`config.mk`:
```
export PLATFORM = asap7
export DESIGN_NAME = wb_elastic_buffer
export DESIGN_NICKNAME = d
export VERILOG_FILES = /design/src/rtl/wb_elastic_buffer_pkg.sv /design/src/rtl/wb_elastic_buffer_age_cmp.sv /design/src/rtl/wb_elastic_buffer.sv
export SDC_FILE = /design/constraint.sdc
export NUM_CORES = 1
export LEC_CHECK = 0
export BUFFER_PORTS_ARGS = -buffer_cell BUFx2_ASAP7_75t_R
export CAP_MARGIN = 40
export CORE_MARGIN = 1
export CORE_UTILIZATION = 40
export CORNER = BC
export DETAILED_ROUTE_END_ITERATION = 10
export SETUP_SLACK_MARGIN = 20.0
export SLEW_MARGIN = 10
export SYNTH_ARGS = -nofsm -noshare
export SYNTH_HDL_FRONTEND = slang
export SYNTH_SLANG_ARGS = --single-unit
export TNS_END_PERCENT = 50
```
`constraint.sdc`:
```
# times in ps, capacitances in fF
create_clock -name clk -period 450 [get_ports clk]
set_input_delay 45 -clock clk [delete_from_list [all_inputs] [get_ports clk]]
set_output_delay 45 -clock clk [all_outputs]
set_load 2 [all_outputs]
```
`src/rtl/wb_elastic_buffer_pkg.sv`:
```
// wb_elastic_buffer_pkg
//
// Shared definitions for the M5-to-writeback elastic buffer:
//   WORD_SIZE        width of pc and result
//   INSTR_TYPE_SZ    width of the instruction type field
//   ROB_ENTRY_WIDTH  width of a ROB id
//   wb_entry_t       one buffered payload {instruction_type, pc, result, rob_id}
//   rob_age()        distance of a ROB id from the oldest in-flight id, modulo
//                    the ROB id space, so that ids compare correctly across wrap
package wb_elastic_buffer_pkg;

    localparam int WORD_SIZE       = 32;
    localparam int INSTR_TYPE_SZ   = 3;
    localparam int ROB_ENTRY_WIDTH = 4;

    typedef struct packed {
        logic [INSTR_TYPE_SZ-1:0]   instruction_type;
        logic [WORD_SIZE-1:0]       pc;
        logic [WORD_SIZE-1:0]       result;
        logic [ROB_ENTRY_WIDTH-1:0] rob_id;
    } wb_entry_t;

    // Unsigned subtraction in ROB_ENTRY_WIDTH bits gives the modular distance.
    function automatic logic [ROB_ENTRY_WIDTH-1:0] rob_age(
        input logic [ROB_ENTRY_WIDTH-1:0] id,
        input logic [ROB_ENTRY_WIDTH-1:0] head_id
    );
        return id - head_id;
    endfunction

endpackage

```
`src/rtl/wb_elastic_buffer_age_cmp.sv`:
```
// wb_buf_age_cmp
//
// Combinational keep mask for a selective squash. An id survives when it is
// no younger than the last surviving id, with age measured relative to the
// oldest in-flight ROB id so wrap-around of the id space is handled.
//
// Ports:
//   rob_head_id    oldest in-flight ROB id (age reference)
//   squash_rob_id  last ROB id that survives the squash
//   ids            N packed ROB ids to test
//   keep           one bit per id, 1 = survives
module wb_buf_age_cmp
    import wb_elastic_buffer_pkg::*;
#(
    parameter int N = 5
)
(
    input  logic [ROB_ENTRY_WIDTH-1:0]   rob_head_id,
    input  logic [ROB_ENTRY_WIDTH-1:0]   squash_rob_id,
    input  logic [N*ROB_ENTRY_WIDTH-1:0] ids,
    output logic [N-1:0]                 keep
);

    logic [ROB_ENTRY_WIDTH-1:0] limit_age;

    assign limit_age = rob_age(squash_rob_id, rob_head_id);

    always_comb begin
        keep = '0;
        for (int i = 0; i < N; i++) begin
            keep[i] = (rob_age(ids[i*ROB_ENTRY_WIDTH +: ROB_ENTRY_WIDTH], rob_head_id) <= limit_age);
        end
    end

endmodule

```
`src/rtl/wb_elastic_buffer.sv`:
```
// wb_elastic_buffer
//
// In-order DEPTH-entry elastic buffer between the M5 stage and writeback with
// a valid/ready handshake on both sides. Supports a full flush and, when built
// with the WB_BUF_SQUASH_EN macro, a ROB-relative selective squash that
// truncates the youngest entries.
//
// Ports:
//   clk, reset                 rising-edge clock, synchronous active-high reset
//   flush                      discard every entry at the next edge
//   in_valid / in_ready        producer handshake
//   in_instruction_type, in_pc, in_result, in_rob_id   incoming payload
//   out_valid / out_ready      writeback handshake
//   out_instruction_type, out_pc, out_result, out_rob_id  head payload
//   count                      number of occupied entries
//   squash_valid, squash_rob_id, rob_head_id   squash request
//                              (only with WB_BUF_SQUASH_EN)
module wb_elastic_buffer
    import wb_elastic_buffer_pkg::*;
#(
    parameter int DEPTH = 4
)
(
    input  logic                       clk,
    input  logic                       reset,
    input  logic                       flush,
    input  logic                       in_valid,
    output logic                       in_ready,
    input  logic [INSTR_TYPE_SZ-1:0]   in_instruction_type,
    input  logic [WORD_SIZE-1:0]       in_pc,
    input  logic [WORD_SIZE-1:0]       in_result,
    input  logic [ROB_ENTRY_WIDTH-1:0] in_rob_id,
    output logic                       out_valid,
    input  logic                       out_ready,
    output logic [INSTR_TYPE_SZ-1:0]   out_instruction_type,
    output logic [WORD_SIZE-1:0]       out_pc,
    output logic [WORD_SIZE-1:0]       out_result,
    output logic [ROB_ENTRY_WIDTH-1:0] out_rob_id,
    output logic [$clog2(DEPTH):0]     count
`ifdef WB_BUF_SQUASH_EN
    ,
    input  logic                       squash_valid,
    input  logic [ROB_ENTRY_WIDTH-1:0] squash_rob_id,
    input  logic [ROB_ENTRY_WIDTH-1:0] rob_head_id
`endif
);

    localparam int PTR_W = $clog2(DEPTH);
    localparam int CNT_W = PTR_W + 1;

    wb_entry_t        mem [DEPTH];
    wb_entry_t        in_entry;
    logic [PTR_W-1:0] head, tail;
    logic [PTR_W-1:0] head_nxt, tail_nxt, wr_ptr;
    logic [CNT_W-1:0] count_q, count_nxt;
    logic             wr_en;
    logic             push, pop;

    assign in_entry = '{instruction_type: in_instruction_type,
                        pc:               in_pc,
                        result:           in_result,
                        rob_id:           in_rob_id};

    // Ready comes from registered occupancy only, so a full buffer never
    // accepts a push even when the head is popped in the same cycle.
    assign in_ready  = (count_q < CNT_W'(DEPTH));
    assign out_valid = (count_q != '0);
    assign push      = in_valid && in_ready;
    assign pop       = out_valid && out_ready;
    assign count     = count_q;

    assign out_instruction_type = mem[head].instruction_type;
    assign out_pc               = mem[head].pc;
    assign out_result           = mem[head].result;
    assign out_rob_id           = mem[head].rob_id;

`ifdef WB_BUF_SQUASH_EN
    logic [(DEPTH+1)*ROB_ENTRY_WIDTH-1:0] cmp_ids;
    logic [DEPTH:0]                       cmp_keep;
    logic [CNT_W-1:0]                     survivors;
    logic                                 pop_sq, push_sq;

    // Stored ids plus the incoming id in the top slot, so the incoming entry
    // is judged by exactly the same age test as the stored ones.
    always_comb begin
        cmp_ids = '0;
        for (int i = 0; i < DEPTH; i++) begin
            cmp_ids[i*ROB_ENTRY_WIDTH +: ROB_ENTRY_WIDTH] = mem[i].rob_id;
        end
        cmp_ids[DEPTH*ROB_ENTRY_WIDTH +: ROB_ENTRY_WIDTH] = in_rob_id;
    end

    wb_buf_age_cmp #(
        .N (DEPTH + 1)
    ) u_age_cmp (
        .rob_head_id   (rob_head_id),
        .squash_rob_id (squash_rob_id),
        .ids           (cmp_ids),
        .keep          (cmp_keep)
    );

    // Survivors are counted over occupied slots walking from the head, so
    // stale ids in free slots never contribute.
    always_comb begin
        survivors = '0;
        for (int i = 0; i < DEPTH; i++) begin
            if ((CNT_W'(i) < count_q) && cmp_keep[PTR_W'(head + PTR_W'(i))]) begin
                survivors = survivors + CNT_W'(1);
            end
        end
    end

    assign pop_sq  = pop && cmp_keep[head];
    assign push_sq = push && cmp_keep[DEPTH];
`endif

    // Next-state pointers and occupancy: flush beats squash beats normal flow.
    always_comb begin
        head_nxt  = head;
        tail_nxt  = tail;
        count_nxt = count_q;
        wr_en     = 1'b0;
        wr_ptr    = tail;
        if (flush) begin
            head_nxt  = '0;
            tail_nxt  = '0;
            count_nxt = '0;
        end
`ifdef WB_BUF_SQUASH_EN
        else if (squash_valid) begin
            // Survivors form a prefix from the head, so the first free slot
            // after truncation sits at head + survivors.
            wr_en     = push_sq;
            wr_ptr    = head + survivors[PTR_W-1:0];
            head_nxt  = head + PTR_W'(pop_sq);
            count_nxt = survivors + CNT_W'(push_sq) - CNT_W'(pop_sq);
            tail_nxt  = head_nxt + count_nxt[PTR_W-1:0];
        end
`endif
        else begin
            wr_en     = push;
            head_nxt  = head + PTR_W'(pop);
            tail_nxt  = tail + PTR_W'(push);
            count_nxt = count_q + CNT_W'(push) - CNT_W'(pop);
        end
    end

    // Control state: only pointers and count are reset.
    always_ff @(posedge clk) begin
        if (reset) begin
            head    <= '0;
            tail    <= '0;
            count_q <= '0;
        end else begin
            head    <= head_nxt;
            tail    <= tail_nxt;
            count_q <= count_nxt;
        end
    end

    // Payload storage is never cleared; reset only blocks the write.
    always_ff @(posedge clk) begin
        if (!reset && wr_en) begin
            mem[wr_ptr] <= in_entry;
        end
    end

endmodule

```
==> impl_metrics.env, run 1 <==
export IMPL_status="complete, no violations"
export IMPL_syn_area_um2=186
export IMPL_yosysTopAreaCell="DFFHQNx1"
export IMPL_chipHeight_um=23.6
export IMPL_p_total_w=0.00268
export IMPL_fmax_ghz=2.94
export IMPL_skew_ps=6.66
export IMPL_ys_async_sr_fraction_pct=0
export IMPL_final_core_util_pct=45.3
export IMPL_path_class="flop to primary output"
export IMPL_wl_m2_um=1610
export IMPL_ys_seq_area_share_pct=45.6
export IMPL_first_global_vias=11100
export IMPL_synth_warnings=1
export IMPL_worstSetupStartpointType="flop"
export IMPL_cts_clk_slew_worst_paths_ps=14
export IMPL_syn2layout_area_growth_pct=11.7
export IMPL_clockBufferDepth=3
export IMPL_cap_violations=0
export IMPL_hold_violations=0
export IMPL_cp_cell_sequence="BUFx6f -> BUFx16f -> NAND2x1 -> OA211x2 -> AO21x1 -> BUFx2"
export IMPL_fin_crit_sh_pct=75.5
export IMPL_final_setup_tns_ps=0
export IMPL_place_congestion=0.511
export IMPL_fin_crit_ps=340
export IMPL_layout_drive_gt1_share_pct=26.8
export IMPL_max_slew_margin_rel_pct=49.0
export IMPL_synth_ff_type="DFFHQNx1"
export IMPL_grt_ovfl_total=0
export IMPL_die_area_um2=556
export IMPL_cp_slowest_cell="DFFHQNx3"
export IMPL_layout_nets=1659
export IMPL_place_hpwl_um=2240
export IMPL_cts_htree_levels=1
export IMPL_avgRoutedWirePerCell_um=2.04
export IMPL_synth_area_top_cells="DFFHQNx1, AO21x1, NOR2x1"
export IMPL_critPathRequiredTime_ps=405
export IMPL_crit_path_max_fanout=76
export IMPL_row_count=79
export IMPL_m3_length_um=1590
export IMPL_drc=0
export IMPL_synth_common_cells="AO21x1, DFFHQNx1, NOR2x1, INVx1, BUFx2"
export IMPL_fillCellCount=2258
export IMPL_power_density_mw_per_mm2=12900
export IMPL_cts_setup_buffers=0
export IMPL_cts_made_buffers=17
export IMPL_initial_core_util_pct=40.5
export IMPL_vias=12000
export IMPL_p_leak_nw=132
export IMPL_synth_distinct_cells=24
export IMPL_rsz0062_at_grt="false"
export IMPL_yosys_area_top_type_share_pct=45.6
export IMPL_cts_root_buf="BUFx8"
export IMPL_core_area_um2=460
export IMPL_syn_avg_cell_area_um2=0.130
export IMPL_first_iter_violations=226
export IMPL_seq_area_um2=84.9
export IMPL_synthCells=1432
export IMPL_drt_total_wl_um=3570
export IMPL_n_antenna_cell=0
export IMPL_die_w_um=23.6
export IMPL_ir_drop_uv=7110
export IMPL_cp_end_kind="primary output"
export IMPL_via_per_inst=6.87
export IMPL_grt_util_all_layers_pct=7.66
export IMPL_arrival_ps=295
export IMPL_syn_nets=1509
export IMPL_synth_seq_cells=291
export IMPL_max_stage_delay_ps=56
export IMPL_grt_max_degree=89
export IMPL_ant_nets=0
export IMPL_grt_pass1_wl_um=5680
export IMPL_setup_viol=0
export IMPL_cts_tree="built"
export IMPL_synth_most_common_cell="AO21x1"
export IMPL_clk_latency_ps=65
export IMPL_clock_sinks=291
export IMPL_cts_resized_gates=0
export IMPL_maxSlewViolCount=0
export IMPL_wl_m4_um=264
export IMPL_io_buffers=151
export IMPL_worst_pin_slew_ps=163
export IMPL_boundaryPins=152
export IMPL_multiInputGateArea_um2=89.0
export IMPL_holdCritPathClass="input port to flop"
export IMPL_firstDrtPassIters=3
==> path summary, 6_finish.rpt <==
check | slack [ps] | endpoint | from | depth (start not counted)
max | 110 | out_result[29] | head[0] | 6
min | 2 | head[0] | out_ready | 3
max reg2reg | 170 | mem[1][42] | tail[0] | 5
min reg2reg | 49 | mem[1][41] | mem[1][41] | 2
==> state kept, by name, indices dropped and copies added (netlist names) <==
signal / flops
head: 2
count: 3
mem: 284
tail: 2
==> cells by family after synthesis <==
group | count (synthesis) | share of synthesized area [%]
compound gates | 500 | 25.8
simple gates | 449 | 21.7
flops | 291 | 45.6
buf+inv | 188 | 6.63
xor+xnor | 2 | 0.172
fa+ha+maj | 2 | 0.180
==> cell type report <==
| cell class | count | share of cell area (%) |
|---|---|---|
| Clock buffer | 26 | 3.06 |
| Clock inverter | 3 | 0.105 |
| Inverter | 79 | 1.68 |
| Multi-Input combinational cell | 953 | 42.8 |
| Sequential cell | 291 | 40.8 |
| Tap cell | 158 | 2.21 |
| Timing Repair Buffer | 240 | 9.35 |
==> timing repair <==
| item | CTS | global route |
|---|---|---|
| hold buffers | 71 | 0 |
| setup endpoints to repair | 0 | 0 |
| endpoints found under the hold margin | 284 | 0 |
==> through the flow <==
| stage | hold WS, ps | cell area, um^2 | instances | setup WS [ps] |
|---|---|---|---|---|
| finish | 2.30 | 208 | 1750 | 110 |
| global route | 1.29 | 208 | 1750 | 110 |
| CTS | 0.976 | 208 | 1749 | 119 |
| detailed placement | 48.2 | 196 | 1649 | 171 |
| global placement | 48.3 | 195 | 1647 | 180 |
| floorplan | 46.5 | 186 | 1432 | 241 |
==> worst max-delay path, delay by kind of cell, from the launching register on <==
kind	cells	cell delay (ps)
AO/OA/AOI/OAI	2	35
buffers and inverters	3	69
flip-flops	1	56
AND/OR/NAND/NOR	1	27
==> power by group <==
part           leakage, nW  switching, W  total, W  internal (W)
Clock                 6.33      0.000346  0.000738      0.000392
Combinational         84.4      0.000229  0.000559      0.000329
Sequential            41.0      0.000130   0.00138       0.00125
Total                  132      0.000706   0.00268       0.00197
==> layer usage <==
metal	part of all wire, %	up-vias	GRT usage, %
M6	0	0	0
M7	0	-	0
M4	7.4	92	2.17
M5	2.8	0	1.60
M2	45	6469	19.2
M3	45	451	14.6
M1	-	5010	-
==> cell usage in the layout (no fill, tap or decap), types with 11 or more instances in the layout <==
| cell | instances |
|---|---|
| BUFx16f | 17 |
| DFFHQNx1 | 289 |
| BUFx2 | 225 |
| OR2x2 | 72 |
| NAND2x1 | 73 |
| AO21x1 | 355 |
| OAI21x1 | 73 |
| INVx1 | 77 |
| OA211x2 | 71 |
| NOR2x1 | 288 |
| BUFx6f | 11 |
Power figures use the tool's default switching activity.
==> inputs of run 2 (changes only) <==
==> constraint.sdc (replaced) <==
# times in ps, capacitances in fF
create_clock -name clk -period 350 [get_ports clk]
set_input_delay 35 -clock clk [delete_from_list [all_inputs] [get_ports clk]]
set_output_delay 35 -clock clk [all_outputs]
set_load 2 [all_outputs]
==> run 2 against run 1 <==
The flow now finishes with violations (setup timing). Critical path type unchanged. Combinational power is 33% higher. Clock power grew 37%. Sequential power grew 29%. Final area increased by 3.0%. Largest power group unchanged. Flip-flop and latch count unchanged. Routed wire length increased by 2.2%. Die area unchanged. Sequential share of layout area shrank 1.2 points. Clock skew rose by 2.5 ps. Critical path depth fell by 1. Worst hold slack better by 3.7 ps.
==> impl_metrics.env, run 2 (same netlist as run 1, synthesis figures left out) <==
export IMPL_n_antenna_cell=0
export IMPL_power_density_mw_per_mm2=16500
export IMPL_cts_made_buffers=17
export IMPL_place_congestion=0.528
export IMPL_cts_tree="built"
export IMPL_grt_pass1_wl_um=5870
export IMPL_core_area_um2=460
export IMPL_path_class="flop to primary output"
export IMPL_initial_core_util_pct=40.5
export IMPL_clk_latency_ps=69
export IMPL_max_slew_margin_rel_pct=14.7
export IMPL_clockBufferDepth=3
export IMPL_r2r_slack_ps=84
export IMPL_r2r_end="mem[1][70]"
export IMPL_via_per_inst=6.76
export IMPL_hp_start="flush"
export IMPL_critPathRequiredTime_ps=315
export IMPL_ff2ff_path_depth=5
export IMPL_crit_path_max_fanout=83
export IMPL_p_leak_nw=135
export IMPL_crit_start="head[0]"
export IMPL_cap_violations=0
export IMPL_hold_ws_ps=5.99
export IMPL_ir_drop_uv=9440
export IMPL_holdPathEnd="tail[1]"
export IMPL_fmax_ghz=2.72
export IMPL_drc=0
export IMPL_cts_clk_slew_worst_paths_ps=17
export IMPL_skew_ps=9.12
export IMPL_max_stage_delay_ps=59
export IMPL_firstDrtPassIters=3
export IMPL_cp_num_buf_inv=2
export IMPL_drt_total_wl_um=3650
export IMPL_io_buffers=151
export IMPL_dpl_cell_area_um2=196
export IMPL_whs_path_depth=4
export IMPL_final_cell_mix="AO21x1, BUFx2, DFFHQNx1, NOR2x1, INVx1"
export IMPL_arrival_ps=332
export IMPL_fin_crit_ps=367
export IMPL_crit_family="flip-flops"
export IMPL_largest_reg_flops=284
export IMPL_design_area_um2=214
export IMPL_violations="setup timing"
export IMPL_cts_root_buf="BUFx8"
export IMPL_maxSlewViolCount=0
export IMPL_boundaryPins=152
export IMPL_worst_pin_slew_ps=273
export IMPL_grt_max_degree=85
export IMPL_cp_slowest_cell="DFFHQNx3"
export IMPL_die_w_um=23.6
export IMPL_avgRoutedWirePerCell_um=1.99
export IMPL_hold_violations=0
export IMPL_p_total_w=0.00353
export IMPL_holdCritPathClass="input port to flop"
export IMPL_cp_cell_sequence="BUFx6f -> NAND2x1 -> OA211x2 -> AO21x1 -> BUFx2"
export IMPL_ant_nets=0
export IMPL_syn2layout_area_growth_pct=15.1
export IMPL_cts_setup_buffers=0
export IMPL_grt_util_all_layers_pct=7.84
export IMPL_worstSetupStartpointType="flop"
export IMPL_die_area_um2=556
export IMPL_cp_end_kind="primary output"
export IMPL_setup_viol=11
export IMPL_layout_nets=1743
export IMPL_cts_htree_levels=1
export IMPL_rsz0062_at_grt="false"
export IMPL_status="complete, but fails checks"
export IMPL_first_global_vias=11700
export IMPL_fin_crit_sh_pct=105
export IMPL_grt_ovfl_total=0
export IMPL_setup_ws_ps=-17.3
export IMPL_largest_register="mem"
export IMPL_chipHeight_um=23.6
export IMPL_r2r_start="tail[0]"
export IMPL_row_count=79
export IMPL_path_depth=5
export IMPL_place_hpwl_um=2340
export IMPL_final_common_cell="AO21x1"
export IMPL_first_iter_violations=234
export IMPL_clock_sinks=291
export IMPL_vias=12400
export IMPL_layout_drive_gt1_share_pct=30.5
[run 2: worst register-to-register path: stages (launching register included)]
cell and delay (ps):
DFFHQNx1 52, INVx1 23, AND5x2 34, BUFx6f 27
NOR2x1 101, AO21x1 20
[run 2: cell type report]
type / instances / area (um^2)
Fill cell: 2343 / 245
Inverter: 79 / 3.50
Clock inverter: 2 / 0.190
Timing Repair Buffer: 324 / 25.0
Tap cell: 158 / 4.61
Multi-Input combinational cell: 953 / 89.1
Sequential cell: 291 / 84.9
Clock buffer: 27 / 7.01
[run 2: metal layers]
metal  global-route usage (%)  routed length (um)  up-vias
M3                       14.9                1630      481
M2                       19.7                1630     6637
M6                          0                   3        0
M4                       2.41                 281       97
M5                       1.48                 103        3
M1                          -                   -     5178
M7                          0                   0        -
[run 2: where the power goes]
group / total, W / internal, W / switching, W
clock network: 0.00101 / 0.000560 / 0.000449
logic: 0.000741 / 0.000439 / 0.000302
registers: 0.00178 / 0.00161 / 0.000168
[run 2: worst max path at each step]
stage,end,slack [ps]
after floorplan,count[2],141
after global placement,out_pc[15],108
after detailed placement,out_pc[5],106
after CTS,out_pc[16],35
after global routing,out_pc[16],21
final,out_pc[0],-17
[run 2: metrics by stage]
| stage | setup TNS, ps | util [%] | setup WS (ps) | cells |
|---|---|---|---|---|
| 6_report | -134 | 46.6 | -17.3 | 1834 |
| 5_1_grt | 0 | 46.6 | 20.9 | 1834 |
| 4_1_cts | 0 | 46.6 | 34.6 | 1834 |
| 3_5_place_dp | 0 | 42.7 | 106 | 1658 |
| 3_3_place_gp | 0 | 42.6 | 108 | 1657 |
| 2_1_floorplan | 0 | - | 141 | 1432 |
[run 2: timing repair]
action / CTS / global route
gates resized for setup: 0 / 1
setup endpoints to repair: 0 / 1
hold buffers: 147 / 0
hold endpoints to repair: 288 / 0
==> inputs of run 3 (changes only) <==
--- a/config.mk
+++ b/config.mk
@@ -5,6 +5,7 @@
 export SDC_FILE = /design/constraint.sdc
 export NUM_CORES = 1
 export LEC_CHECK = 0
+export ABC_AREA = 1
 export BUFFER_PORTS_ARGS = -buffer_cell BUFx2_ASAP7_75t_R
 export CAP_MARGIN = 40
 export CORE_MARGIN = 1
==> run 3 against run 2 <==
The run now ends clean. Core utilization fell by 3.1 points. Combinational power increased by 2%. Worst hold slack lost 3.3 ps. Via count increased by 21%. Sequential power fell by 4%. Cell count up 8.9%. Routed wire length rose by 34%. Global-route usage increased by 1.4 points. Final area increased by 7.8%. Sequential share of layout area fell by 2.9 points. Setup slack better by 58 ps. Power shrank 2.9%.
==> impl_metrics.env, run 3 <==
export IMPL_cp_cell_sequence="INVx2 -> BUFx6f -> AO21x1 -> AO21x1 -> NAND2x1 -> BUFx2"
export IMPL_io_buffers=151
export IMPL_final_setup_tns_ps=0
export IMPL_fillCellCount=2683
export IMPL_drc=0
export IMPL_ff2ff_path_depth=6
export IMPL_synthCells=1691
export IMPL_yosys_area_top_type_share_pct=39.5
export IMPL_crit_family="buffers and inverters"
export IMPL_r2r_end="mem[2][54]"
export IMPL_fmax_ghz=3.24
export IMPL_arrival_ps=274
export IMPL_cts_tree="built"
export IMPL_final_cell_mix="AOI21x1, DFFHQNx1, INVx1, AO21x1, BUFx2"
export IMPL_ant_nets=0
export IMPL_first_global_vias=13900
export IMPL_seq_area_um2=84.9
export IMPL_cts_root_buf="BUFx8"
export IMPL_die_area_um2=633
export IMPL_clk_latency_ps=64
export IMPL_skew_ps=4.95
export IMPL_vias=15000
export IMPL_ys_async_sr_fraction_pct=0
export IMPL_p_leak_nw=137
export IMPL_first_iter_violations=176
export IMPL_ctsHoldBuffers=72
export IMPL_fin_crit_sh_pct=88.3
export IMPL_synth_area_top_cells="DFFHQNx1, AOI21x1, AO21x1"
export IMPL_crit_start="head[1]"
export IMPL_n_antenna_cell=0
export IMPL_yosysTopAreaCell="DFFHQNx1"
export IMPL_cts_clk_slew_worst_paths_ps=15
export IMPL_status="complete, no violations"
export IMPL_clockBufferDepth=3
export IMPL_cts_htree_levels=1
export IMPL_multiInputGateArea_um2=100
export IMPL_cp_common_cell="AO21x1"
export IMPL_cts_resized_gates=0
export IMPL_setup_ws_ps=41.1
export IMPL_place_hpwl_um=2950
export IMPL_synth_seq_cells=291
export IMPL_chipHeight_um=25.2
export IMPL_power_density_mw_per_mm2=14800
export IMPL_synth_common_cells="AOI21x1, DFFHQNx1, INVx1, AO21x1, BUFx2"
export IMPL_cp_slowest_cell="DFFHQNx2"
export IMPL_synth_most_common_cell="AOI21x1"
export IMPL_grt_ovfl_total=0
export IMPL_max_slew_margin_rel_pct=39.2
export IMPL_endpoint="out_result[21]"
export IMPL_die_w_um=25.2
export IMPL_holdCritPathClass="input port to flop"
export IMPL_pre_cts_ws_ps=106
export IMPL_clock_sinks=291
export IMPL_syn_area_um2=215
export IMPL_worst_pin_slew_ps=194
export IMPL_via_per_inst=7.51
export IMPL_layout_drive_gt1_share_pct=16.7
export IMPL_syn2layout_area_growth_pct=7.66
export IMPL_path_class="flop to primary output"
export IMPL_largest_register="mem"
export IMPL_r2r_slack_ps=94
export IMPL_grt_max_degree=76
export IMPL_grt_util_all_layers_pct=9.25
export IMPL_grt_pass1_wl_um=7550
export IMPL_boundaryPins=152
export IMPL_firstDrtPassIters=3
export IMPL_rsz0062_at_grt="false"
export IMPL_syn_nets=1768
export IMPL_cp_end_kind="primary output"
export IMPL_cp_num_buf_inv=3
export IMPL_avgRoutedWirePerCell_um=2.45
export IMPL_place_congestion=0.539
export IMPL_r2r_start="tail[1]"
export IMPL_critPathRequiredTime_ps=315
export IMPL_cap_violations=0
export IMPL_initial_core_util_pct=40.5
export IMPL_path_depth=6
export IMPL_cts_setup_buffers=0
export IMPL_syn_avg_cell_area_um2=0.127
export IMPL_row_count=85
export IMPL_cts_made_buffers=17
export IMPL_final_common_cell="AOI21x1"
export IMPL_synth_warnings=1
export IMPL_ir_drop_uv=4450
export IMPL_hold_violations=0
export IMPL_largest_reg_flops=284
export IMPL_synth_distinct_cells=22
export IMPL_core_area_um2=530
export IMPL_maxSlewViolCount=0
export IMPL_max_stage_delay_ps=43
export IMPL_layout_nets=1895
export IMPL_drt_total_wl_um=4890
export IMPL_ys_seq_area_share_pct=39.5
export IMPL_crit_path_max_fanout=38
export IMPL_fin_crit_ps=309
export IMPL_worstSetupStartpointType="flop"
export IMPL_synth_ff_type="DFFHQNx1"
export IMPL_setup_viol=0
[run 3: cell types whose count changed after synthesis, sizes merged, moves of 3 or more]
| cell | previous run | this run |
|---|---|---|
| AND2 | 2 | 5 |
| AO21 | 355 | 286 |
| NOR2 | 289 | 6 |
| INV | 79 | 292 |
| AOI21 | 1 | 429 |
| OR2 | 72 | 0 |
| NAND2 | 73 | 76 |
| OA211 | 71 | 0 |
| OR4 | 0 | 71 |
| BUF | 109 | 150 |
| AND5 | 4 | 0 |
[run 3: worst min path at each step]
| stage | start | to | slack [ps] | cells after the start |
|---|---|---|---|---|
| 6_report | in_result[5] | mem[2][9] | 3 | 4 |
| 5_1_grt | in_result[26] | mem[3][30] | 0.1 | 4 |
| 4_1_cts | in_result[5] | mem[0][9] | 0.06 | 4 |
| 3_5_place_dp | mem[1][5] | mem[1][5] | 34 | 1 |
| 3_3_place_gp | mem[1][37] | mem[1][37] | 34 | 1 |
| 2_1_floorplan | mem[1][10] | mem[1][10] | 33 | 1 |
[run 3: per-layer routing]
metal	global-route usage [%]	wire (um)	vias up
M6	0	0	0
M1	-	-	5832
M2	21.7	1950	8313
M3	19.6	2450	741
M7	0	0	-
M5	1.48	116	0
M4	1.83	375	112
[run 3: metrics by stage]
step                      util (%)  cell area (um^2)  std cells  power, W  hold WS [ps]
after global placement        40.9               217       1884   0.00248          34.0
after CTS                     43.4               230       1990   0.00344        0.0590
after floorplan                  -               215       1691   0.00233          33.3
after detailed placement      41.2               218       1889   0.00249          34.4
after global routing          43.6               231       1998   0.00352         0.116
final                         43.6               231       1998   0.00342          2.71
[run 3: area by class of cell]
cell class,count,area share [%]
multi-input combinational,958,43.4
sequential,291,36.7
timing repair buffer,258,9.22
inverter,292,5.57
clock buffer,27,2.80
tap,170,2.14
clock inverter,2,0.0820
[run 3: cells by family after synthesis]
family	after synthesis	synth area share, %
and+or+nand+nor	166	7.54
adders and majority gates	1	0.0951
DFF	291	39.5
buffers and inverters	442	13.7
AOI/OAI and AO/OA	791	39.1
[run 3: worst min-delay path: cells and delay by family]
kind / cells / cell delay (ps)
buffers and inverters: 3 / 35
AOI/OAI and AO/OA: 1 / 10
[run 3: power breakdown]
group	switching, W	total, W	leakage (nW)	internal [W]
Sequential	0.000129	0.00171	45.5	0.00158
Clock	0.000449	0.000962	6.43	0.000513
Combinational	0.000404	0.000753	84.9	0.000350
Total	0.000982	0.00342	137	0.00244
